File: config.mk
export PLATFORM = asap7
export DESIGN_NAME = soc_host_sequencer_flat
export DESIGN_NICKNAME = d
export VERILOG_FILES = /design/src/rtl/soc_host_sequencer_if.sv /design/src/rtl/soc_host_sequencer.sv /design/src/flat_wrapper.sv
export SDC_FILE = /design/constraint.sdc
export NUM_CORES = 1
export LEC_CHECK = 0
export ABC_CLOCK_PERIOD_IN_PS = 480
export BUFFER_PORTS_ARGS = -buffer_cell BUFx2_ASAP7_75t_R
export CAP_MARGIN = 5
export CORE_MARGIN = 1
export CORE_UTILIZATION = 52
export CORNER = TC
export DETAILED_ROUTE_END_ITERATION = 7
export GPL_TIMING_DRIVEN = 1
export PLACE_DENSITY_LB_ADDON = 0.08
export SYNTH_ARGS = -nofsm -noshare
export SYNTH_HDL_FRONTEND = slang
export SYNTH_SLANG_ARGS = --single-unit
File: constraint.sdc
# times in ps, capacitances in fF
create_clock -name clk -period 480 [get_ports clk]
set_clock_uncertainty 5 [all_clocks]
set_input_delay 96 -clock clk [delete_from_list [all_inputs] [get_ports clk]]
set_output_delay 96 -clock clk [all_outputs]
set_load 3 [all_outputs]
File: src/rtl/soc_host_sequencer_if.sv
// Command/response handshake bundle between host logic and soc_host_sequencer.
// The master drives commands and consumes responses; the slave is the sequencer.
interface soc_host_sequencer_if #(
  parameter int DATA_W = 64,
  parameter int ADDR_W = 16
);
  logic              cmd_valid;
  logic              cmd_ready;
  logic [1:0]        cmd_op;
  logic [ADDR_W-1:0] cmd_addr;
  logic [DATA_W-1:0] cmd_data;

  logic              rsp_valid;
  logic              rsp_ready;
  logic [1:0]        rsp_status;
  logic [DATA_W-1:0] rsp_data;

  modport master (
    output cmd_valid, cmd_op, cmd_addr, cmd_data, rsp_ready,
    input  cmd_ready, rsp_valid, rsp_status, rsp_data
  );

  modport slave (
    input  cmd_valid, cmd_op, cmd_addr, cmd_data, rsp_ready,
    output cmd_ready, rsp_valid, rsp_status, rsp_data
  );
endinterface

File: src/rtl/soc_host_sequencer.sv
// Serializes write, read and kernel-execution traffic onto the soc_pad host
// interface, one command at a time, with timeout-protected waits.
module soc_host_sequencer #(
  parameter int DATA_W       = 64,
  parameter int ADDR_W       = 16,
  parameter int RD_TIMEOUT   = 256,
  parameter int EXEC_TIMEOUT = 65535,
  parameter int ARM_CYCLES   = 4
) (
  input  logic              clk,
  input  logic              rstn,
  soc_host_sequencer_if.slave host,
  output logic              chip_en,
  output logic              data_addr_valid,
  output logic              read_write,
  output logic [ADDR_W-1:0] address_in,
  output logic [DATA_W-1:0] data_in,
  input  logic [DATA_W-1:0] data_out,
  input  logic              data_out_valid,
  output logic              scan_start_exec,
  output logic              trigger,
  input  logic              exec_end
);

  typedef enum logic [2:0] {IDLE, WR, RD_REQ, RD_WAIT, ARM, TRIG, RUN, RSP} state_t;
  typedef enum logic [1:0] {OP_WRITE = 2'b00, OP_READ = 2'b01, OP_EXEC = 2'b10, OP_RSVD = 2'b11} op_t;
  typedef enum logic [1:0] {ST_OK = 2'b00, ST_TIMEOUT = 2'b01, ST_BAD_OP = 2'b10} status_t;

  // One counter serves the ARM, RD_WAIT and RUN phases, sized for the largest limit.
  localparam int MAX_RE  = (RD_TIMEOUT > EXEC_TIMEOUT) ? RD_TIMEOUT : EXEC_TIMEOUT;
  localparam int CNT_MAX = (MAX_RE > ARM_CYCLES) ? MAX_RE : ARM_CYCLES;
  localparam int CNT_W   = $clog2(CNT_MAX + 1);

  localparam logic [CNT_W-1:0] RD_LIMIT   = CNT_W'(RD_TIMEOUT);
  localparam logic [CNT_W-1:0] EXEC_LIMIT = CNT_W'(EXEC_TIMEOUT);
  localparam logic [CNT_W-1:0] ARM_LIMIT  = CNT_W'(ARM_CYCLES);

  state_t           state;
  logic [CNT_W-1:0] cnt;

  // NOTE: every register here is state updated on the clock edge, so all
  // assignments are non-blocking; the reset branch clears every register,
  // since reset must leave all outputs and counters at zero.
  always_ff @(posedge clk) begin
    if (!rstn) begin
      state           <= IDLE;
      cnt             <= '0;
      host.cmd_ready  <= 1'b0;
      host.rsp_valid  <= 1'b0;
      host.rsp_status <= ST_OK;
      host.rsp_data   <= '0;
      chip_en         <= 1'b0;
      data_addr_valid <= 1'b0;
      read_write      <= 1'b0;
      address_in      <= '0;
      data_in         <= '0;
      scan_start_exec <= 1'b0;
      trigger         <= 1'b0;
    end else begin
      case (state)
        IDLE: begin
          host.cmd_ready <= 1'b1;
          if (host.cmd_valid && host.cmd_ready) begin
            host.cmd_ready <= 1'b0;
            case (op_t'(host.cmd_op))
              OP_WRITE: begin
                state           <= WR;
                chip_en         <= 1'b1;
                data_addr_valid <= 1'b1;
                read_write      <= 1'b1;
                address_in      <= host.cmd_addr;
                data_in         <= host.cmd_data;
              end
              OP_READ: begin
                state           <= RD_REQ;
                chip_en         <= 1'b1;
                data_addr_valid <= 1'b1;
                read_write      <= 1'b0;
                address_in      <= host.cmd_addr;
              end
              OP_EXEC: begin
                state           <= ARM;
                chip_en         <= 1'b1;
                scan_start_exec <= 1'b1;
                cnt             <= CNT_W'(1);
              end
              default: begin
                state           <= RSP;
                host.rsp_valid  <= 1'b1;
                host.rsp_status <= ST_BAD_OP;
                host.rsp_data   <= '0;
              end
            endcase
          end
        end

        WR: begin
          state           <= RSP;
          chip_en         <= 1'b0;
          data_addr_valid <= 1'b0;
          read_write      <= 1'b0;
          address_in      <= '0;
          data_in         <= '0;
          host.rsp_valid  <= 1'b1;
          host.rsp_status <= ST_OK;
          host.rsp_data   <= '0;
        end

        RD_REQ: begin
          state           <= RD_WAIT;
          data_addr_valid <= 1'b0;
          address_in      <= '0;
          cnt             <= CNT_W'(1);
        end

        // cnt counts RD_WAIT cycles already sampled, starting at 1.
        RD_WAIT: begin
          if (data_out_valid) begin
            state           <= RSP;
            chip_en         <= 1'b0;
            host.rsp_valid  <= 1'b1;
            host.rsp_status <= ST_OK;
            host.rsp_data   <= data_out;
          end else if (cnt >= RD_LIMIT) begin
            state           <= RSP;
            chip_en         <= 1'b0;
            host.rsp_valid  <= 1'b1;
            host.rsp_status <= ST_TIMEOUT;
            host.rsp_data   <= '0;
          end else if (cnt != '1) begin
            cnt <= cnt + 1'b1;
          end
        end

        ARM: begin
          if (cnt >= ARM_LIMIT) begin
            state   <= TRIG;
            trigger <= 1'b1;
            cnt     <= '0;
          end else if (cnt != '1) begin
            cnt <= cnt + 1'b1;
          end
        end

        TRIG: begin
          state   <= RUN;
          trigger <= 1'b0;
          cnt     <= CNT_W'(1);
        end

        // exec_end is checked before the limit so a finish on the last
        // allowed cycle still reports OK.
        RUN: begin
          if (exec_end) begin
            state           <= RSP;
            chip_en         <= 1'b0;
            scan_start_exec <= 1'b0;
            host.rsp_valid  <= 1'b1;
            host.rsp_status <= ST_OK;
            host.rsp_data   <= DATA_W'(cnt);
          end else if (cnt >= EXEC_LIMIT) begin
            state           <= RSP;
            chip_en         <= 1'b0;
            scan_start_exec <= 1'b0;
            host.rsp_valid  <= 1'b1;
            host.rsp_status <= ST_TIMEOUT;
            host.rsp_data   <= DATA_W'(EXEC_LIMIT);
          end else if (cnt != '1) begin
            cnt <= cnt + 1'b1;
          end
        end

        RSP: begin
          if (host.rsp_ready) begin
            state           <= IDLE;
            cnt             <= '0;
            host.rsp_valid  <= 1'b0;
            host.rsp_status <= ST_OK;
            host.rsp_data   <= '0;
            host.cmd_ready  <= 1'b1;
          end
        end

        default: state <= IDLE;
      endcase
    end
  end

endmodule

File: src/flat_wrapper.sv
// flat-port wrapper written by rule: the top's interface ports become plain ports
module soc_host_sequencer_flat 
#(
  parameter int DATA_W       = 64,
  parameter int ADDR_W       = 16,
  parameter int RD_TIMEOUT   = 256,
  parameter int EXEC_TIMEOUT = 65535,
  parameter int ARM_CYCLES   = 4
)
  (clk, rstn, chip_en, data_addr_valid, read_write, address_in, data_in, data_out, data_out_valid, scan_start_exec, trigger, exec_end, host_cmd_valid, host_cmd_op, host_cmd_addr, host_cmd_data, host_rsp_ready, host_cmd_ready, host_rsp_valid, host_rsp_status, host_rsp_data);
  soc_host_sequencer_if #(.DATA_W(DATA_W), .ADDR_W(ADDR_W)) host_i ();
  input  logic clk;
  input  logic rstn;
  output logic chip_en;
  output logic data_addr_valid;
  output logic read_write;
  output logic [ADDR_W-1:0] address_in;
  output logic [DATA_W-1:0] data_in;
  input  logic [DATA_W-1:0] data_out;
  input  logic data_out_valid;
  output logic scan_start_exec;
  output logic trigger;
  input  logic exec_end;
  input wire logic [$bits(host_i.cmd_valid)-1:0] host_cmd_valid;
  input wire logic [$bits(host_i.cmd_op)-1:0] host_cmd_op;
  input wire logic [$bits(host_i.cmd_addr)-1:0] host_cmd_addr;
  input wire logic [$bits(host_i.cmd_data)-1:0] host_cmd_data;
  input wire logic [$bits(host_i.rsp_ready)-1:0] host_rsp_ready;
  output wire logic [$bits(host_i.cmd_ready)-1:0] host_cmd_ready;
  output wire logic [$bits(host_i.rsp_valid)-1:0] host_rsp_valid;
  output wire logic [$bits(host_i.rsp_status)-1:0] host_rsp_status;
  output wire logic [$bits(host_i.rsp_data)-1:0] host_rsp_data;
  assign host_i.cmd_valid = host_cmd_valid;
  assign host_i.cmd_op = host_cmd_op;
  assign host_i.cmd_addr = host_cmd_addr;
  assign host_i.cmd_data = host_cmd_data;
  assign host_i.rsp_ready = host_rsp_ready;
  assign host_cmd_ready = host_i.cmd_ready;
  assign host_rsp_valid = host_i.rsp_valid;
  assign host_rsp_status = host_i.rsp_status;
  assign host_rsp_data = host_i.rsp_data;
  soc_host_sequencer #(.DATA_W(DATA_W), .ADDR_W(ADDR_W), .RD_TIMEOUT(RD_TIMEOUT), .EXEC_TIMEOUT(EXEC_TIMEOUT), .ARM_CYCLES(ARM_CYCLES)) u_core (.clk(clk), .rstn(rstn), .host(host_i), .chip_en(chip_en), .data_addr_valid(data_addr_valid), .read_write(read_write), .address_in(address_in), .data_in(data_in), .data_out(data_out), .data_out_valid(data_out_valid), .scan_start_exec(scan_start_exec), .trigger(trigger), .exec_end(exec_end));
endmodule
==> run metrics, run 1 <==
port bufs around 300; P_int between 0.001 and 0.0015 W; Max-slew headroom 54.17%; setup TNS 0 ps; via/cell ratio a little over 7; DP Cell Count 1252; WS Path Type reg2reg; P_sw 0.0007211 W; CTS Buf Count 17; Cell Pwr Density 13180 nW/um^2; max-cap viol count 0; most common cell in the netlist DFFHQNx1; Layout Cells excl Fill 1284; largest family of logic cells by synthesized area compound AO/OA/AOI/OAI gates; M2 wire length 990 um; sw frac 38.55%; # fillers 1178; CP max FO 23; Period minus WS final 413.2 ps; die area 278.4 um^2; worst-skew pair later-pin latency 86 ps; XOR/XNOR Fraction of Synth Area less than 1%; Clk pwr share between 20% and 30%; drt wl/cell 2.104 um; initial DRC count ~250; Worst EP required 555 ps; Hold Startpoint data_out[38]; CP max-delay cell OR5x1; RSZ-0062 raised after global routing no; clk root buf BUFx4; Final Max Slew Viols 0; Final Cycle Share 86.09%; Reg power frac about a third; mean post-synth cell area about 0.12 um^2; post-synth design cell area 112.1 um^2; leading area contributor after synthesis DFFHQNx1; CP max stage delay between 80 and 90 ps; Ports 305; Synthesis Warnings 1; largest net degree at the start of global routing 129; gpl congestion 0.5678; Final setup viols 0; grt ovf 0; Area contributors post-synth DFFHQNx1, AO32x1, OA21x2; Antenna diodes 0; Most Frequent Cell on Critical Path OR5x1; post_cts resized 0; sequential share of the synthesized area 44.72%; Yosys reg bits 172; die width 16.69 um; GRT Overall Usage between 10 and 15%; Main synth FF type DFFHQNx1; Max H-tree Level 4; via count 9103; critical path, cell by cell OR5x1 -> OR5x1 -> OAI21x1 -> AO211x2 -> NAND2x2 -> BUFx6f -> AO32x1; total clock sinks 172; hold_ws 22.33 ps; detailed placement HPWL 1922 um; VDD IR max about 0.0090 V; number of library cell types mapped by synthesis 30; worst r2r src u_core.cnt[2]$_SDFFE_PN0P_; Layout area overhead 26.55%; CTS tree done; complex-gate fraction of the synthesized area about 24%; DRT Pass-1 Iters 5; row count between 50 and 60; ANT nets after route 0; share of cells above drive strength 1 41.67%; Mapped Cells 900; commonest cells in the netlist DFFHQNx1, INVx1, AO32x1; hold buffers post-CTS 0; first-pass GRT wire length 4170 um; Fin. Hold Viols 0; Synth top area share 44.72%; post-synthesis adder-cell area fraction 0%; vias in the first global route 8282; status completed; Worst Path Arrival 488 ps; Initial Utilization 52.56%; Net count, final 1315; Net Count, Synth 1052; CP startpoint u_core.cnt[2]$_SDFFE_PN0P_; leak pwr approximately 140 nW; DRC violations left 0; Vert. Die Dim around 17 um; Worst Setup Start Kind flop; WL M3 approximately 1200 um; Min-Delay Path Class in2reg; Clock transition at path regs 20 ps; CP endpoint kind flop; Async SR Flop Fraction 0%; slew at the pin closest to its max-slew limit around 150 ps; clock tree buffer depth 2; WL final 2702 um; Simple-Gate Fraction of Synth Area between 10% and 20%; Post-CTS Setup Repair Bufs 0; Comb power frac between 40 and 50%; Max Freq 2420 MHz; Core ar. 213.4 um^2; M4 WL about 340 um
## power groups by stage
| stage | registers, W | logic [W] | clock network [W] |
|---|---|---|---|
| after detailed placement | 0.000653 | 0.000810 | 0 |
| after floorplan | 0.000643 | 0.000679 | 0 |
| final | 0.000635 | 0.000812 | 0.000423 |
| after CTS | 0.000636 | 0.000813 | 0.000427 |
| after global placement | 0.000652 | 0.000808 | 0 |
| after global routing | 0.000640 | 0.000850 | 0.000439 |
## path summary, 6_finish.rpt
| path | endpoint | slack (ps) | cells after the start |
|---|---|---|---|
| max | u_core.host.rsp_data[24]$_SDFFE_PN0P_ | 67 | 7 |
| max reg2reg | u_core.host.rsp_data[24]$_SDFFE_PN0P_ | 67 | 7 |
| min reg2reg | u_core.host.rsp_valid$_SDFFE_PN0P_ | 48 | 1 |
| min | u_core.host.rsp_data[38]$_SDFFE_PN0P_ | 22 | 2 |
## metal layers
metal / vias up / GRT usage, %
M1: 3574 / -
M2: 4635 / 25.72
M3: 676 / 20.01
M4: 206 / 5.165
M5: 6 / 5.814
M6: 6 / 0
M7: - / 0
## sequential cells by signal, indices dropped and copies added (netlist names), 2 cells and up
signal and cells:
u_core.address_in 16, u_core.state 3, u_core.cnt 16, u_core.host.rsp_status 2
u_core.data_in 64, u_core.host.rsp_data 64
## cell type report
cell class,count,area [um^2],share of cell area (%)
clock inverter,12,3.893,2.743
tap,108,3.149,2.219
inverter,168,7.348,5.178
clock buffer,20,4.447,3.133
timing repair buffer,318,24.04,16.94
multi-input combinational,486,48.89,34.45
sequential,172,50.16,35.34
## cells in the final DEF, fill, tap and decap left out, types with 2 or more instances in the layout
cell type	synthesis	routed
INVx1	168	168
OR4x1	7	7
BUFx10	0	18
OAI21x1	16	16
AND2x2	25	25
AND3x1	78	78
BUFx2	69	303
OR3x1	12	12
OA21x2	75	75
BUFx6f	5	3
AOI211x1	3	3
BUFx24	0	3
CKINVDCx10	0	2
BUFx3	0	10
NOR3x1	3	3
AO32x1	82	82
AO21x1	33	33
OR2x2	7	7
DFFHQNx1	172	172
CKINVDCx6p67	0	5
AND4x1	5	5
OA211x2	29	29
AOI21x1	5	5
OR5x1	3	3
NOR2x1	70	70
CKINVDCx8	0	2
NAND2x1	24	24
## critical path, delay by kind of cell (launching register included)
family / cells / cell delay, ps
AO/OA/AOI/OAI: 3 / 100
buffers and inverters: 1 / 36
flip-flops: 1 / 73
AND/OR/NAND/NOR: 3 / 182
## kinds of logic after synthesis
kind of cell | Yosys count
AND/OR/NAND/NOR | 235
flip-flops | 172
XOR/XNOR | 2
buffers and inverters | 242
AO/OA/AOI/OAI | 249
## through the flow
stage | worst slack [ps] | area [um^2] | power, W | util (%)
after global placement | 79.20 | 133.6 | 0.001461 | 62.61
after floorplan | 106.1 | 112.1 | 0.001322 | -
after detailed placement | 76.81 | 133.6 | 0.001462 | 62.61
after CTS | 72.20 | 141.9 | 0.001876 | 66.52
after global routing | 51.04 | 141.9 | 0.001929 | 66.52
final | 66.76 | 141.9 | 0.001871 | 66.52
Power figures use the tool's default switching activity.
==> run 2: changes to the inputs <==
- ABC_CLOCK_PERIOD_IN_PS: 480 -> 345
- CORE_UTILIZATION: 52 -> 47
- SLEW_MARGIN: default -> 20
- clock period: 480 -> 345 ps (I/O delays scaled with it)
==> run 2 against run 1 <==
  * Maximum frequency is 22% higher
  * Global-route usage is 0.39 points lower
  * Cell count grew 7.0%
  * Sequential power grew 38%
  * Setup slack got worse by 59 ps
  * Critical endpoint is now u_core.host.rsp_data[36]$_SDFFE_PN0P_
==> run metrics, run 2 (same netlist as run 1, synthesis figures left out) <==
status completed; Setup WS pre-CTS 8.843 ps (-67.97 ps); leak pwr 145.3 nW (+7.4%); WS Path Type reg2reg; post_cts resized 0 (unchanged); clk root buf BUFx4; share of cells above drive strength 1 45.72% (+4.1 points); row count 56 (+3.7%); DP Cell Count 1293 (+3.3%); Worst Path Arrival 413 ps (-75 ps); via count 9435 (+3.6%); CP endpoint kind flop; Net count, final 1401 (+6.5%); CTS Buf Count 17 (unchanged); Ports 305 (unchanged); total power 0.002631 W (+41%); Layout Cells excl Fill 1374 (+7.0%); commonest non-fill, non-tap cells in the layout BUFx2, DFFHQNx1, INVx1; first-pass GRT wire length 4339 um (+4.1%); Final Cycle Share 97.87% (+12 points); CP max FO 40 (+74%); via/cell ratio 6.867 (-3.1%); die width 17.45 um (+4.6%); drt wl/cell 2.078 um (-1.3%); WL M3 1259 um (+9.1%); Antenna diodes 0 (unchanged); Layout area overhead 32.46%; Cell Pwr Density 17710 nW/um^2 (+34%); slew at the pin closest to its max-slew limit 141.9 ps (-4.712 ps); largest net degree at the start of global routing 84 (-35%); hold_ws 12.09 ps (-10.24 ps); initial DRC count 264 (+3.9%); Multi-input gate area 48.90 um^2 (about the same); final setup margin 7.335 ps (-59.43 ps); DRC violations left 0 (unchanged); ANT nets after route 0 (unchanged); Period minus WS final 337.7 ps (-75.57 ps); Final Max Slew Viols 0 (unchanged); worst-skew pair later-pin latency 88 ps (+2 ps); commonest non-fill, non-tap cell in the layout BUFx2; Max-slew headroom 55.65% (+1.5 points); grt ovf 0 (unchanged); CTS tree done; die area 304.4 um^2 (+9.3%); Worst EP required 420 ps (-135 ps); WL final 2855 um (+5.7%); clock tree buffer depth 2 (unchanged); M2 wire length 1062 um (+7.3%); DRT Pass-1 Iters 4 (-1); GRT Overall Usage 11.02% (-0.39 points); Initial Utilization 48.20% (-4.4 points); total clock sinks 172 (unchanged); Min-Delay Path Class in2reg; Core ar. 232.7 um^2 (+9.1%); port bufs 304 (unchanged); Fin. Hold Viols 0 (unchanged); M4 WL 341 um (+0.59%); max-cap viol count 0 (unchanged); biggest regs u_core.data_in (64), u_core.host.rsp_data (64); VDD IR max 0.009351 V (+3.5%); Max H-tree Level 4 (unchanged); Worst Setup Start Kind flop; Sequential Area 50.16 um^2 (unchanged); setup slack, reg-to-reg 7 ps (-59 ps); detailed placement HPWL 2023 um (+5.2%); Vert. Die Dim 17.45 um (+4.6%); Max Freq 2962 MHz (+22%); # fillers 1311 (+11%); Clock transition at path regs 21 ps (about the same); Final setup viols 0 (unchanged); gpl congestion 0.5575 (-1.8%); vias in the first global route 8710 (+5.2%)
[run 2: cell types whose count changed in the layout (fill, tap and decap cells not counted), moves of 2 or more]
cell and delta:
BUFx2 +48, BUFx3 +31, BUFx6f +7, CKINVDCx6p67 -5
CKINVDCx8 +3, BUFx10 -2, CKINVDCx9p33 +2, INVx5 +2
[run 2: critical path: stages (launching register included)]
cell and delay [ps]:
DFFHQNx1 56, OR5x1 54, OR5x1 62, OAI21x1 21
AO211x2 37, NAND2x2 13, BUFx6f 29, AO32x1 42
[run 2: report_power, final]
group | internal, W | switching [W] | total, W
sequential | 0.000808 | 0.0000654 | 0.000874
combinational | 0.000550 | 0.000674 | 0.00122
clock | 0.000244 | 0.000290 | 0.000533
[run 2: final cells by class]
cell class	instances	share of cell area [%]
Inverter	168	4.946
Tap cell	112	2.198
Clock inverter	15	2.699
Timing Repair Buffer	404	21.21
Multi-Input combinational cell	486	32.92
Clock buffer	17	2.267
Sequential cell	172	33.76
[run 2: path summary, 6_finish.rpt]
path                                            from                                     to  depth (start not counted)
setup reg to reg          u_core.cnt[3]$_SDFFE_PN0P_  u_core.host.rsp_data[36]$_SDFFE_PN0P_                          7
hold / removal                          data_out[28]  u_core.host.rsp_data[28]$_SDFFE_PN0P_                          3
setup / recovery          u_core.cnt[3]$_SDFFE_PN0P_  u_core.host.rsp_data[36]$_SDFFE_PN0P_                          7
hold reg to reg   u_core.host.rsp_valid$_SDFFE_PN0P_     u_core.host.rsp_valid$_SDFFE_PN0P_                          1
[run 2: routing by layer]
layer / GRT usage [%] / vias to the layer above / share of wire (%)
M7: 0 / - / 0
M6: 0 / 0 / 0
M5: 4.332 / 0 / 6.7
M4: 4.873 / 182 / 12
M3: 20.14 / 639 / 44
M2: 25.02 / 4868 / 37
M1: - / 3746 / -
[run 2: stage by stage]
stage / util (%) / cell area, um^2 / setup TNS, ps
2_1_floorplan: - / 112.4 / -1223
3_3_place_gp: 59.13 / 137.6 / 0
3_5_place_dp: 59.13 / 137.6 / 0
4_1_cts: 63.80 / 148.5 / 0
5_1_grt: 63.84 / 148.6 / -0.1797
6_report: 63.84 / 148.6 / 0
[run 2: timing repair]
item,4_1_cts,5_1_grt
endpoints found under the hold margin,48,0
endpoints found under the setup margin,0,12
setup buffers,0,1
hold buffers,48,0
